## src/rtl/scan_pkg.sv

```systemverilog
// Shared constants and the width helper for the digit scanner.
package scan_pkg;

  localparam int DEF_N_DIGITS     = 8;
  localparam int DEF_SCAN_DIV     = 4;
  localparam int DEF_DEAD         = 1;
  localparam int DEF_BLINK_FRAMES = 2;

  // Ceiling log2 that never returns less than 1, so a count range of 1 still
  // gets a usable one-bit register.
  function automatic int clog2(input int value);
    int w;
    w = 0;
    while ((1 << w) < value) w++;
    return (w < 1) ? 1 : w;
  endfunction

endpackage

```

## src/rtl/digit_scanner_if.sv

```systemverilog
// Control and display bundle between the scanner and its user.
interface digit_scanner_if
  import scan_pkg::*;
#(
  parameter int N_DIGITS = DEF_N_DIGITS
);

  logic                         enable;
  logic [N_DIGITS-1:0]          blink_mask;
  logic [N_DIGITS-1:0]          blank_mask;
  logic [N_DIGITS-1:0]          an;
  logic [clog2(N_DIGITS)-1:0]   sel;
  logic                         frame_start;
  logic                         blink_phase;

  modport master (
    output enable, blink_mask, blank_mask,
    input  an, sel, frame_start, blink_phase
  );

  modport slave (
    input  enable, blink_mask, blank_mask,
    output an, sel, frame_start, blink_phase
  );

endinterface

```

## src/rtl/scan_tick_gen.sv

```systemverilog
// Dwell counter: counts newclk cycles spent on one digit, flags the end of the
// dwell and whether the upcoming cycle falls in the dark anti-ghosting window.
module scan_tick_gen
  import scan_pkg::*;
#(
  parameter int SCAN_DIV = DEF_SCAN_DIV,
  parameter int DEAD     = DEF_DEAD
) (
  input  logic newclk,
  input  logic rst_n,
  input  logic enable_i,
  output logic tick_o,
  output logic dead_nxt_o
);

  localparam int CNT_W = clog2(SCAN_DIV);

  logic [CNT_W-1:0] cnt_q;
  logic [CNT_W-1:0] cnt_d;

  // Advance only while enabled; the tick marks the last cycle of a dwell.
  always_comb begin
    tick_o = enable_i && (cnt_q == CNT_W'(SCAN_DIV - 1));
    cnt_d  = cnt_q;
    if (tick_o) begin
      cnt_d = '0;
    end else if (enable_i) begin
      cnt_d = cnt_q + CNT_W'(1);
    end
    // Dead flag is for the next cycle so the parent can register its strobes.
    dead_nxt_o = (cnt_d < CNT_W'(DEAD));
  end

  // Dwell counter register.
  always_ff @(posedge newclk or negedge rst_n) begin
    if (!rst_n) begin
      cnt_q <= '0;
    end else begin
      cnt_q <= cnt_d;
    end
  end

endmodule

```

## src/rtl/digit_scanner.sv

```systemverilog
// Multiplexed display scanner: digit select, frame/blink timing, tear-free
// mask latching and registered active-low digit strobes.
module digit_scanner
  import scan_pkg::*;
#(
  parameter int N_DIGITS     = DEF_N_DIGITS,
  parameter int SCAN_DIV     = DEF_SCAN_DIV,
  parameter int DEAD         = DEF_DEAD,
  parameter int BLINK_FRAMES = DEF_BLINK_FRAMES
) (
  input  logic           newclk,
  input  logic           rst_n,
  digit_scanner_if.slave bus
);

  localparam int SEL_W = clog2(N_DIGITS);
  localparam int FRM_W = clog2(BLINK_FRAMES);

  logic                tick;
  logic                dead_nxt;
  logic                wrap;
  logic [SEL_W-1:0]    sel_q, sel_d;
  logic [FRM_W-1:0]    frm_q, frm_d;
  logic                blink_phase_q, blink_phase_d;
  logic                frame_start_q, frame_start_d;
  logic [N_DIGITS-1:0] blink_lat_q, blink_lat_d;
  logic [N_DIGITS-1:0] blank_lat_q, blank_lat_d;
  logic [N_DIGITS-1:0] an_q, an_d;
  logic [N_DIGITS-1:0] strobe;

  scan_tick_gen #(
    .SCAN_DIV (SCAN_DIV),
    .DEAD     (DEAD)
  ) u_tick (
    .newclk     (newclk),
    .rst_n      (rst_n),
    .enable_i   (bus.enable),
    .tick_o     (tick),
    .dead_nxt_o (dead_nxt)
  );

  // Next state for digit select, frame/blink counters, mask latches and the
  // strobe pattern of the upcoming cycle (so an is driven from a register).
  always_comb begin
    wrap          = tick && (sel_q == SEL_W'(N_DIGITS - 1));
    sel_d         = sel_q;
    frm_d         = frm_q;
    blink_phase_d = blink_phase_q;
    blink_lat_d   = blink_lat_q;
    blank_lat_d   = blank_lat_q;
    frame_start_d = wrap;

    if (tick) begin
      sel_d = wrap ? '0 : sel_q + SEL_W'(1);
    end

    // Masks and blink timing change only at a frame boundary.
    if (wrap) begin
      blink_lat_d = bus.blink_mask;
      blank_lat_d = bus.blank_mask;
      if (frm_q == FRM_W'(BLINK_FRAMES - 1)) begin
        frm_d         = '0;
        blink_phase_d = ~blink_phase_q;
      end else begin
        frm_d = frm_q + FRM_W'(1);
      end
    end

    // Digit 0 drives the MSB strobe.
    strobe = {1'b1, {(N_DIGITS-1){1'b0}}} >> sel_d;
    an_d   = ~strobe;
    if (dead_nxt || (|(blank_lat_d & strobe)) ||
        (blink_phase_d && (|(blink_lat_d & strobe)))) begin
      an_d = '1;
    end
  end

  // Scanner state registers; reset forces all strobes off immediately.
  always_ff @(posedge newclk or negedge rst_n) begin
    if (!rst_n) begin
      sel_q         <= '0;
      frm_q         <= '0;
      blink_phase_q <= 1'b0;
      frame_start_q <= 1'b0;
      blink_lat_q   <= '0;
      blank_lat_q   <= '0;
      an_q          <= '1;
    end else begin
      sel_q         <= sel_d;
      frm_q         <= frm_d;
      blink_phase_q <= blink_phase_d;
      frame_start_q <= frame_start_d;
      blink_lat_q   <= blink_lat_d;
      blank_lat_q   <= blank_lat_d;
      an_q          <= an_d;
    end
  end

  // Enable gating is the only direct input-to-output path.
  assign bus.an          = bus.enable ? an_q : '1;
  assign bus.sel         = sel_q;
  assign bus.frame_start = frame_start_q;
  assign bus.blink_phase = blink_phase_q;

endmodule

```

## src/flat_wrapper.sv

```systemverilog
// flat-port wrapper written by rule: the top's interface ports become plain ports
module digit_scanner_flat import scan_pkg::*;
#(
  parameter int N_DIGITS     = DEF_N_DIGITS,
  parameter int SCAN_DIV     = DEF_SCAN_DIV,
  parameter int DEAD         = DEF_DEAD,
  parameter int BLINK_FRAMES = DEF_BLINK_FRAMES
)
  (newclk, rst_n, bus_enable, bus_blink_mask, bus_blank_mask, bus_an, bus_sel, bus_frame_start, bus_blink_phase);
  digit_scanner_if #(.N_DIGITS(N_DIGITS)) bus_i ();
  input  logic newclk;
  input  logic rst_n;
  input wire logic [$bits(bus_i.enable)-1:0] bus_enable;
  input wire logic [$bits(bus_i.blink_mask)-1:0] bus_blink_mask;
  input wire logic [$bits(bus_i.blank_mask)-1:0] bus_blank_mask;
  output wire logic [$bits(bus_i.an)-1:0] bus_an;
  output wire logic [$bits(bus_i.sel)-1:0] bus_sel;
  output wire logic [$bits(bus_i.frame_start)-1:0] bus_frame_start;
  output wire logic [$bits(bus_i.blink_phase)-1:0] bus_blink_phase;
  assign bus_i.enable = bus_enable;
  assign bus_i.blink_mask = bus_blink_mask;
  assign bus_i.blank_mask = bus_blank_mask;
  assign bus_an = bus_i.an;
  assign bus_sel = bus_i.sel;
  assign bus_frame_start = bus_i.frame_start;
  assign bus_blink_phase = bus_i.blink_phase;
  digit_scanner #(.N_DIGITS(N_DIGITS), .SCAN_DIV(SCAN_DIV), .DEAD(DEAD), .BLINK_FRAMES(BLINK_FRAMES)) u_core (.newclk(newclk), .rst_n(rst_n), .bus(bus_i));
endmodule
```

## config.mk

```make
export PLATFORM = asap7
export DESIGN_NAME = digit_scanner_flat
export DESIGN_NICKNAME = d
export VERILOG_FILES = /design/src/rtl/scan_pkg.sv /design/src/rtl/digit_scanner_if.sv /design/src/rtl/scan_tick_gen.sv /design/src/rtl/digit_scanner.sv /design/src/flat_wrapper.sv
export SDC_FILE = /design/constraint.sdc
export NUM_CORES = 1
export LEC_CHECK = 0
export ABC_AREA = 1
export BUFFER_PORTS_ARGS = -buffer_cell BUFx4_ASAP7_75t_R
export CAP_MARGIN = 25
export CORE_UTILIZATION = 30
export CORNER = TC
export CTS_CLUSTER_DIAMETER = 5
export CTS_CLUSTER_SIZE = 12
export DETAILED_ROUTE_END_ITERATION = 10
export HOLD_SLACK_MARGIN = 3.0
export PLACE_DENSITY = 0.61
export SLEW_MARGIN = 20
export SYNTH_ARGS = -nofsm -noshare
export SYNTH_HDL_FRONTEND = slang
export SYNTH_SLANG_ARGS = --single-unit
export TNS_END_PERCENT = 1
```

## constraint.sdc

```tcl
# times in ps, capacitances in fF
create_clock -name newclk -period 300 [get_ports newclk]
set_input_delay 30 -clock newclk [delete_from_list [all_inputs] [get_ports newclk]]
set_output_delay 30 -clock newclk [all_outputs]
set_load 0.5 [all_outputs]
```

Word level (Yosys, flattened, before mapping)
Index checks and enable logic that the tools add are counted.
{"block": "totals", "ff_bits": 32, "out_inout_bits": 13, "in_bits": 19, "elab_cells": 37}
{"block": "op_classes", "eq_ne": 2, "n_addsub": 3, "shift": 1, "reduce_logical": 7, "bitwise_logic": 4, "n_mux": 11, "n_lt_le_gt_ge": 1}
{"operator": "2-to-1 mux 8 bit", "n": 4}
{"operator": "AND 8 bit", "n": 2}
{"operator": "OR reduction 8 bit", "n": 2}
{"operator": "inverter 8 bit", "n": 1}
{"operator": "right shift 8 x 3 -> 8 bit, first input constant", "n": 1}
{"operator": "2-to-1 mux 3 bit", "n": 2}
{"operator": "2-to-1 mux 2 bit", "n": 2}
{"operator": "adder 3 x 1 -> 3 bit, second input constant", "n": 1}
{"operator": "== test 3 bit, second input constant", "n": 1}
{"operator": "logical AND 1 bit", "n": 3}
{"operator": "2-to-1 mux 1 bit", "n": 3}
{"operator": "adder 2 x 1 -> 2 bit, second input constant", "n": 1}
{"operator": "== test 2 bit, second input constant", "n": 1}
{"operator": "logical OR 1 bit", "n": 2}
{"operator": "< comparator 2 x 1 -> 1 bit, second input constant", "n": 1}
{"operator": "adder 1 bit, second input constant", "n": 1}
{"operator": "inverter 1 bit", "n": 1}

Logic depth before layout (Yosys ltp)
Gate-level depths: netlist of the first run.
{"block": "depth", "word_depth": 11, "ltp_mapped": 11, "mapped_depth_nobuf": 11}

By module
A second synthesis of the first run with hierarchy kept.
{"block": "hier_totals", "cells_unflattened": 177, "area_unflattened_um2": 28.344}
{"mod": "digit_scanner", "cells_per_inst": 165, "instances": 1, "area_each_um2": 26.711, "seq_area_each_um2": 11.372}
{"mod": "scan_tick_gen", "cells_per_inst": 12, "instances": 1, "area_each_um2": 1.633, "seq_area_each_um2": 0.758}

Worst setup path after synthesis of the first run
No wires, ideal clock.
{"block": "synth_timing", "kind": "reg-to-reg", "start": "register u_core.sel_q[1], in the netlist u_core.bus.sel[1]", "end": "register u_core.an_q[0]", "path_slack_ps": -30.4, "t_required_ps": 273.5, "arrival_time_ps": 303.9, "setup_ps": 26.5, "stages_incl_launch_ff": 11, "n_path_buf": 2, "period_less_slack_ps": 330.4, "cell_sequence": "DFFASRHQNx1 BUFx3 NOR2x1 NAND3x1 BUFx3 OAI21x1 NOR2x1 NOR2x1 NAND2x1 OAI21x1 NAND3x1"}
{"block": "synth_between", "elab_chain_cells": 10, "word_cells_on_any_way": 18, "cone_classes": "add/sub: 1; eq/ne: 1; shift: 1; mux: 6; bitwise: 3; reduce/logical: 6"}
{"element": "start, declared", "line": "digit_scanner.sv:22", "text": "logic [SEL_W-1:0] sel_q, sel_d;"}
{"element": "start signal, assigned", "line": "digit_scanner.sv:89", "text": "sel_q <= sel_d;"}
{"element": "branches (longest 9 deep; another with adder 3 x 1 -> 3 bit)"}
{"element": "2-to-1 mux 8 bit *", "line": "digit_scanner.sv:72", "text": "if (dead_nxt || (|(blank_lat_d & strobe)) ||"}
{"element": "named net u_core.an_d[0]", "line": "digit_scanner.sv:28", "text": "logic [N_DIGITS-1:0] an_q, an_d;"}
{"element": "end signal, assigned", "line": "digit_scanner.sv:95", "text": "an_q <= an_d;"}
{"element": "end, declared", "line": "digit_scanner.sv:28"}
Mark *: on every way through the listed nets, which the timed path passes.
A chain may end at the register's enable or synchronous reset.

Worst setup path after layout of the first run
{"block": "layout_timing", "start": "register u_core.u_tick.cnt_q[1]", "end": "register u_core.an_q[2]"}
{"block": "layout_between", "elab_chain_cells": 11, "word_cells_on_any_way": 22, "cone_classes": "add/sub: 1; order compare: 1; eq/ne: 1; shift: 1; mux: 8; bitwise: 3; reduce/logical: 7"}
{"element": "start, declared", "line": "scan_tick_gen.sv:18", "text": "logic [CNT_W-1:0] cnt_q;"}
{"element": "start signal, assigned", "line": "scan_tick_gen.sv:39", "text": "cnt_q <= cnt_d;"}
{"element": "== test 2 bit *", "line": "scan_tick_gen.sv:23", "text": "tick_o = enable_i && (cnt_q == CNT_W'(SCAN_DIV - 1));"}
{"element": "logical AND 1 bit *", "line": "scan_tick_gen.sv:23"}
{"element": "logical AND 1 bit", "line": "digit_scanner.sv:45", "text": "wrap = tick && (sel_q == SEL_W'(N_DIGITS - 1));"}
{"element": "2-to-1 mux 3 bit", "line": "digit_scanner.sv:54", "text": "sel_d = wrap ? '0 : sel_q + SEL_W'(1);"}
{"element": "2-to-1 mux 3 bit *", "line": "digit_scanner.sv:53", "text": "if (tick) begin"}
{"element": "named net u_core.sel_d[0]", "line": "digit_scanner.sv:22"}
{"element": "right shift 8 x 3 -> 8 bit *", "line": "digit_scanner.sv:70", "text": "strobe = {1'b1, {(N_DIGITS-1){1'b0}}} >> sel_d;"}
{"element": "AND 8 bit (on tied branches)", "line": "digit_scanner.sv:72, digit_scanner.sv:73"}
{"element": "OR reduction 8 bit (on tied branches)", "line": "digit_scanner.sv:72, digit_scanner.sv:73"}
{"element": "logical OR 1 bit or logical AND 1 bit (tied branches)", "line": "digit_scanner.sv:72, digit_scanner.sv:73"}
{"element": "logical OR 1 bit", "line": "digit_scanner.sv:72"}
{"element": "2-to-1 mux 8 bit *", "line": "digit_scanner.sv:72"}
{"element": "named net u_core.an_d[2]", "line": "digit_scanner.sv:28"}
Mark *: on every way through the listed nets, which the timed path passes. The rest lies on a longest branch.

==> flow_metrics.py, run 1 <==
metrics = {
    "drt": {
        "drt-m2-wl_um": 204,
        "drt_iter0_drc": 29,
        "ant_nets": 0,
        "vias_per_cell": 4.94,
        "totalWireLength_um": 482,
        "vias": 1923,
        "drc_errors": 0,
        "first_pass_iters": 2,
        "m3WireLength_um": 228,
        "dr_wl_m4_um": 36,
        "routedWlPerCell_um": 1.24,
    },
    "placed_design": {
        "hpwl_um": 394,
        "globalplace.congestion": 0.525,
        "io_buffers": 31,
    },
    "sta": {
        "tightest_slew_ps": 86.3,
        "finalClockSkew_ps": 5.28,
        "fin_ws_ps": -19.2,
        "slew_violations": 0,
        "tns_ps": -149,
        "layout_min_cycle_time_ps": 319,
        "rsz0062_at_grt": "true",
        "final_hold_viol_count": 0,
        "slew_headroom_pct": 73.0,
        "fmax_mhz": 3130,
        "fin_crit_sh_pct": 106,
        "setup_viol": 8,
    },
    "outcome": {
        "violations": "setup timing",
        "status": "finished with violations",
    },
    "clock_tree": {
        "cts_tree": "built",
        "htree_levels": 2,
        "cts_buffer_depth": 2,
        "clkLatencyLatePin_ps": 52,
        "cts_sinks": 32,
        "clkTransAtPathRegs_ps": 33,
        "cts-root-buf": "BUFx2",
        "numCtsBuffers": 5,
    },
    "pwr": {
        "ir_drop_v": 0.00522,
        "power.total_mw": 0.902,
        "leakagePower_nw": 31.0,
        "power_density_nw_per_um2": 22200,
    },
    "yosys": {
        "synth.distinct_cells": 19,
        "ys_seq_area_share_pct": 43.4,
        "synth_top_cell_by_area": "DFFASRHQNx1",
        "yosys-top-cells-area": "DFFASRHQNx1 (43%), NOR2x1 (12%), NAND3x1 (8.0%), NAND2x1 (7.5%), INVx1 (5.9%)",
        "synth_seq_cells": 32,
        "synth.cell_area_um2": 28.0,
        "yosys_warnings": 1,
        "post-synth-top-area-fraction_pct": 43.4,
        "avgSynthCellArea_um2": 0.139,
        "syn_inst": 201,
    },
    "critical_path": {
        "crit_type": "reg2reg",
        "crit_fanout": 8,
        "cp-end-kind": "register",
        "crit_required_ps": 335,
        "start_kind": "register",
        "crit_arrival_ps": 354,
        "r2r_slack_ps": -19,
    },
    "global_route": {
        "grt_max_degree": 32,
        "grt_pass1_vias": 1886,
        "grt_pass1_wl_um": 829,
        "grt_usage_pct": 4.72,
        "grt_overflow": 0,
    },
    "floorplan": {
        "die_h_um": 11.7,
        "ios": 32,
        "die_x_um": 11.7,
        "rows": 35,
        "die_area_um2": 136,
        "core_area_um2": 90.8,
        "initial_core_util_pct": 30.8,
    },
    "finish": {
        "area_growth_pct": 45.6,
        "mostFrequentLayoutCell": "BUFx3",
        "drive_above_1_share_pct": 38.2,
        "antenna_cells": 0,
        "final_cell_mix": "BUFx3 (45), NOR2x1 (36), INVx1 (35)",
        "nets": 337,
    },
    "flow_run": {
        "cap_violations": 0,
    },
    "min_path": {
        "min_path_type": "in2reg",
    },
}
## state kept, by name (all words and copies together), names as in the netlist
register / flops
u_core.blink_lat_q: 8
u_core.u_tick.cnt_q: 2
u_core.blank_lat_q: 8
u_core.bus.sel: 3
u_core.bus.blink_phase: 1
u_core.frm_q: 1
u_core.an_q: 8
u_core.bus.frame_start: 1
## path summary, 6_finish.rpt
check / startpoint / cells after the start / to
setup / recovery: u_core.u_tick.cnt_q[1]$_DFF_PN0_ / 8 / u_core.an_q[2]$_DFF_PN1_
hold / removal: bus_blank_mask[1] / 2 / u_core.blank_lat_q[1]$_DFF_PN0_
setup reg to reg: u_core.u_tick.cnt_q[1]$_DFF_PN0_ / 8 / u_core.an_q[2]$_DFF_PN1_
hold reg to reg: u_core.blink_lat_q[6]$_DFF_PN0_ / 3 / u_core.blink_lat_q[6]$_DFF_PN0_
max in group asynchronous: rst_n / 4 / u_core.bus.sel[2]$_DFF_PN0_
min in group asynchronous: rst_n / 3 / u_core.blink_lat_q[5]$_DFF_PN0_
## worst max-delay path, stage by stage (launching register included)
cell and delay, ps:
DFFASRHQNx1 74, NOR3x2 32, XOR2x2 60, NAND3x1 26, NOR2x1 19, NOR3x1 16, NAND2x1 21, NOR2x2 30
NAND3x1 21
## report_power, final
part	switching [mW]	internal, mW
clock	0.0431	0.0558
sequential	0.0289	0.203
combinational	0.307	0.264
## cell families (layout without fill, tap and decap cells)
family	after synthesis	count (layout)	synth area share, %
and+or+nand+nor	91	92	34.3
buffers and inverters	48	134	8.81
DFF	32	32	43.4
AOI/OAI and AO/OA	20	20	8.24
xor gates and xnor gates	9	9	5.16
other	1	32	0.156
## synth_stat cells
master,instances
INVx1,38
NOR2x1,38
DFFASRHQNx1,32
NAND2x1,24
AOI21x1,14
NAND3x1,14
AND4x1,10
XOR2x2,7
BUFx2,5
OAI21x1,5
NOR2x2,3
BUFx3,2
INVx2,2
XNOR2x2,2
AO21x1,1
BUFx6f,1
NOR3x1,1
NOR3x2,1
TIEHIx1,1
## metal layers
| metal | part of all wire [%] | vias to the layer above | GRT usage [%] |
|---|---|---|---|
| M7 | 0 | - | 0 |
| M6 | 0 | 0 | 0 |
| M5 | 2.7 | 0 | 1.38 |
| M4 | 7.5 | 18 | 1.95 |
| M3 | 47 | 74 | 9.22 |
| M2 | 42 | 1022 | 10.6 |
| M1 | - | 809 | - |
## through the flow
step | area [um^2] | hold WS (ps) | cells | worst slack [ps] | utilization, %
after floorplan | 29.6 | 3.33 | 232 | -21.8 | -
after global placement | 38.0 | 49.4 | 367 | -34.3 | 41.8
after detailed placement | 38.0 | 49.5 | 367 | -36.1 | 41.8
after CTS | 40.7 | 6.09 | 389 | -29.2 | 44.8
after global routing | 40.7 | 3.75 | 389 | -33.7 | 44.8
final | 40.7 | 6.86 | 389 | -19.2 | 44.8
## timing repair
| item | 4_1_cts | 5_1_grt |
|---|---|---|
| setup endpoints to repair | 8 | 8 |
| setup buffers | 8 | 0 |
| hold buffers | 5 | 0 |
| resized for setup | 11 | 1 |
| hold endpoints to repair | 34 | 0 |
| cloned | 1 | 0 |
| pin swaps | 16 | 3 |
## final cells by class
cell class	instances	area, um^2
Tie cell	32	1.40
Inverter	40	1.85
Timing Repair Buffer	86	8.19
Fill cell	489	50.1
Multi-Input combinational cell	121	14.1
Tap cell	70	2.04
Clock buffer	8	0.948
Sequential cell	32	12.1
No activity file was read; power rests on OpenSTA's default activity.
==> run 2, diff against run 1 <==
PLACE_DENSITY = 0.59   (was 0.61)
clock period = 400 ps   (was 300 ps; I/O delays follow)
==> run 2 against run 1 <==
The run now ends clean. Critical path depth grew 3. Utilization shrank 6.2 points. Register-to-register slack gained 53 ps. Via count shrank 9.8%. Count of clock-buffer cells in the layout shrank 1. Cell count shrank 13%. Sequential share of layout area grew 4.8 points. Wire length shrank 2.3%. Critical endpoint is now u_core.an_q[5]$_DFF_PN1_. Largest cell class unchanged. Sequential power shrank 24%.
==> flow_metrics.py, run 2 (synthesis gave the netlist of run 1 again) <==
metrics = {
    "outcome": {
        "status": "completed",
    },
    "floorplan": {
        "die_x_um": 11.7,
        "die_area_um2": 136,
        "core_area_um2": 90.8,
        "initial_core_util_pct": 30.8,
        "rows": 35,
        "ios": 32,
        "die_h_um": 11.7,
    },
    "finish": {
        "stdcell_count": 338,
        "antenna_cells": 0,
        "nets": 287,
        "drive_above_1_share_pct": 22.0,
        "area_growth_pct": 25.4,
        "largestRegisters": "u_core.an_q x8, u_core.blank_lat_q x8, u_core.blink_lat_q x8",
        "final_cell_mix": "INVx1 (38), NOR2x1 (38), DFFASRHQNx1 (32), TIEHIx1 (32), BUFx4 (31)",
        "final_area_um2": 35.1,
    },
    "drt": {
        "drt-m2-wl_um": 197,
        "m3WireLength_um": 220,
        "drt_iter0_drc": 24,
        "totalWireLength_um": 471,
        "dr_wl_m4_um": 37,
        "first_pass_iters": 2,
        "routedWlPerCell_um": 1.39,
        "ant_nets": 0,
        "vias": 1734,
        "vias_per_cell": 5.13,
        "routed.top_layer": "M5",
        "drc_errors": 0,
    },
    "global_route": {
        "grt_pass1_vias": 1708,
        "grt_pass1_wl_um": 791,
        "grt_usage_pct": 4.54,
        "grt_overflow": 0,
        "grt_max_degree": 33,
    },
    "placed_design": {
        "pre_cts_slack_ps": 23.3,
        "dp.cells": 330,
        "hpwl_um": 384,
        "io_buffers": 31,
        "placed_cell_area_um2": 34.3,
        "globalplace.congestion": 0.546,
    },
    "critical_path": {
        "cp-end-kind": "register",
        "r2r-end": "u_core.an_q[5]$_DFF_PN1_",
        "crit_type": "reg2reg",
        "crit_arrival_ps": 397,
        "crit_fanout": 9,
        "r2r-start": "u_core.u_tick.cnt_q[1]$_DFF_PN0_",
        "start_kind": "register",
        "crit_required_ps": 430,
        "r2r_slack_ps": 34,
        "r2r_cells": 11,
    },
    "pwr": {
        "p_int_mw": 0.295,
        "combPwrFrac_pct": 56.5,
        "netSwitchingFraction_pct": 45.8,
        "ir_drop_v": 0.00320,
        "seqPwrFrac_pct": 32.5,
        "leakagePower_nw": 23.1,
        "power_density_nw_per_um2": 15500,
        "p_clk_share_pct": 11.0,
        "power_switching_mw": 0.249,
    },
    "sta": {
        "final_hold_viol_count": 0,
        "fin_ws_ps": 33.5,
        "slew_violations": 0,
        "layout_min_cycle_time_ps": 366,
        "tns_ps": 0,
        "setup_viol": 0,
        "fin_crit_sh_pct": 91.6,
        "fmax_mhz": 2730,
        "rsz0062_at_grt": "false",
        "finalClockSkew_ps": 4.38,
        "slew_headroom_pct": 64.7,
        "tightest_slew_ps": 113,
    },
    "clock_tree": {
        "cts-root-buf": "BUFx2",
        "clkLatencyLatePin_ps": 50,
        "cts_sinks": 32,
        "numCtsBuffers": 5,
        "htree_levels": 2,
        "cts_tree": "built",
        "clkTransAtPathRegs_ps": 29,
        "cts_buffer_depth": 2,
    },
    "flow_run": {
        "cap_violations": 0,
    },
    "min_path": {
        "min_path_type": "in2async",
    },
}
run 2: changes by cell type in the layout (fill, tap and decap cells not counted), moves of 4 or more:
cell	change
BUFx2	-4
BUFx3	-40
BUFx6f	-5
NAND2x1	+5
NAND2x2	-5
run 2: power by group through the flow:
| stage | Clock, mW | Combinational [mW] | Sequential, mW |
|---|---|---|---|
| after floorplan | 0 | 0.266 | 0.176 |
| after global placement | 0 | 0.307 | 0.180 |
| after detailed placement | 0 | 0.310 | 0.180 |
| after CTS | 0.0605 | 0.310 | 0.177 |
| after global routing | 0.0631 | 0.325 | 0.179 |
| final | 0.0595 | 0.307 | 0.177 |
run 2: worst max-delay path, stage by stage, from the launching register on:
cell and delay, ps:
DFFASRHQNx1 75, BUFx3 31, INVx1 12, NAND3x1 18, NOR2x1 46, AOI21x1 25
NOR2x1 21, NOR2x1 16, NOR2x1 14, NAND2x1 16, OAI21x1 38, NAND3x1 31
run 2: final cells by class:
cell class	instances	area (um^2)
tie	32	1.40
timing repair buffer	37	3.67
clock buffer	7	0.714
tap	70	2.04
inverter	40	1.78
fill	456	55.8
sequential	32	12.1
multi-input combinational	120	13.3
run 2: worst max path at each step:
stage,start,endpoint,slack [ps],cells past startpoint
global route,u_core.u_tick.cnt_q[1]$_DFF_PN0_,u_core.an_q[5]$_DFF_PN1_,15,11
global placement,bus_enable,u_core.an_q[4]$_DFF_PN1_,26,11
CTS,u_core.u_tick.cnt_q[1]$_DFF_PN0_,u_core.an_q[5]$_DFF_PN1_,35,11
floorplan,u_core.bus.sel[1]$_DFF_PN0_,u_core.an_q[0]$_DFF_PN1_,70,10
detailed placement,bus_enable,u_core.an_q[7]$_DFF_PN1_,23,11
finish,u_core.u_tick.cnt_q[1]$_DFF_PN0_,u_core.an_q[5]$_DFF_PN1_,34,11
run 2: through the flow:
stage                     hold WS [ps]  total power, mW  utilization (%)
after floorplan                   13.3            0.443                -
final                             9.58            0.543             38.6
after global placement            59.3            0.487             37.7
after detailed placement          59.8            0.490             37.7
after global routing              10.1            0.567             38.6
after CTS                         12.9            0.548             38.6
run 2: layer usage:
layer / up-vias / track usage (%)
M4: 18 / 2.10
M1: 709 / -
M3: 69 / 8.88
M2: 938 / 10.2
M5: 0 / 1.01
M6: 0 / 0
M7: - / 0
run 2: timing repair:
item                      4_1_cts  5_1_grt
gates resized for setup         0        0
hold buffers                    1        0
setup buffers                   0        0
hold endpoints to repair       23        0
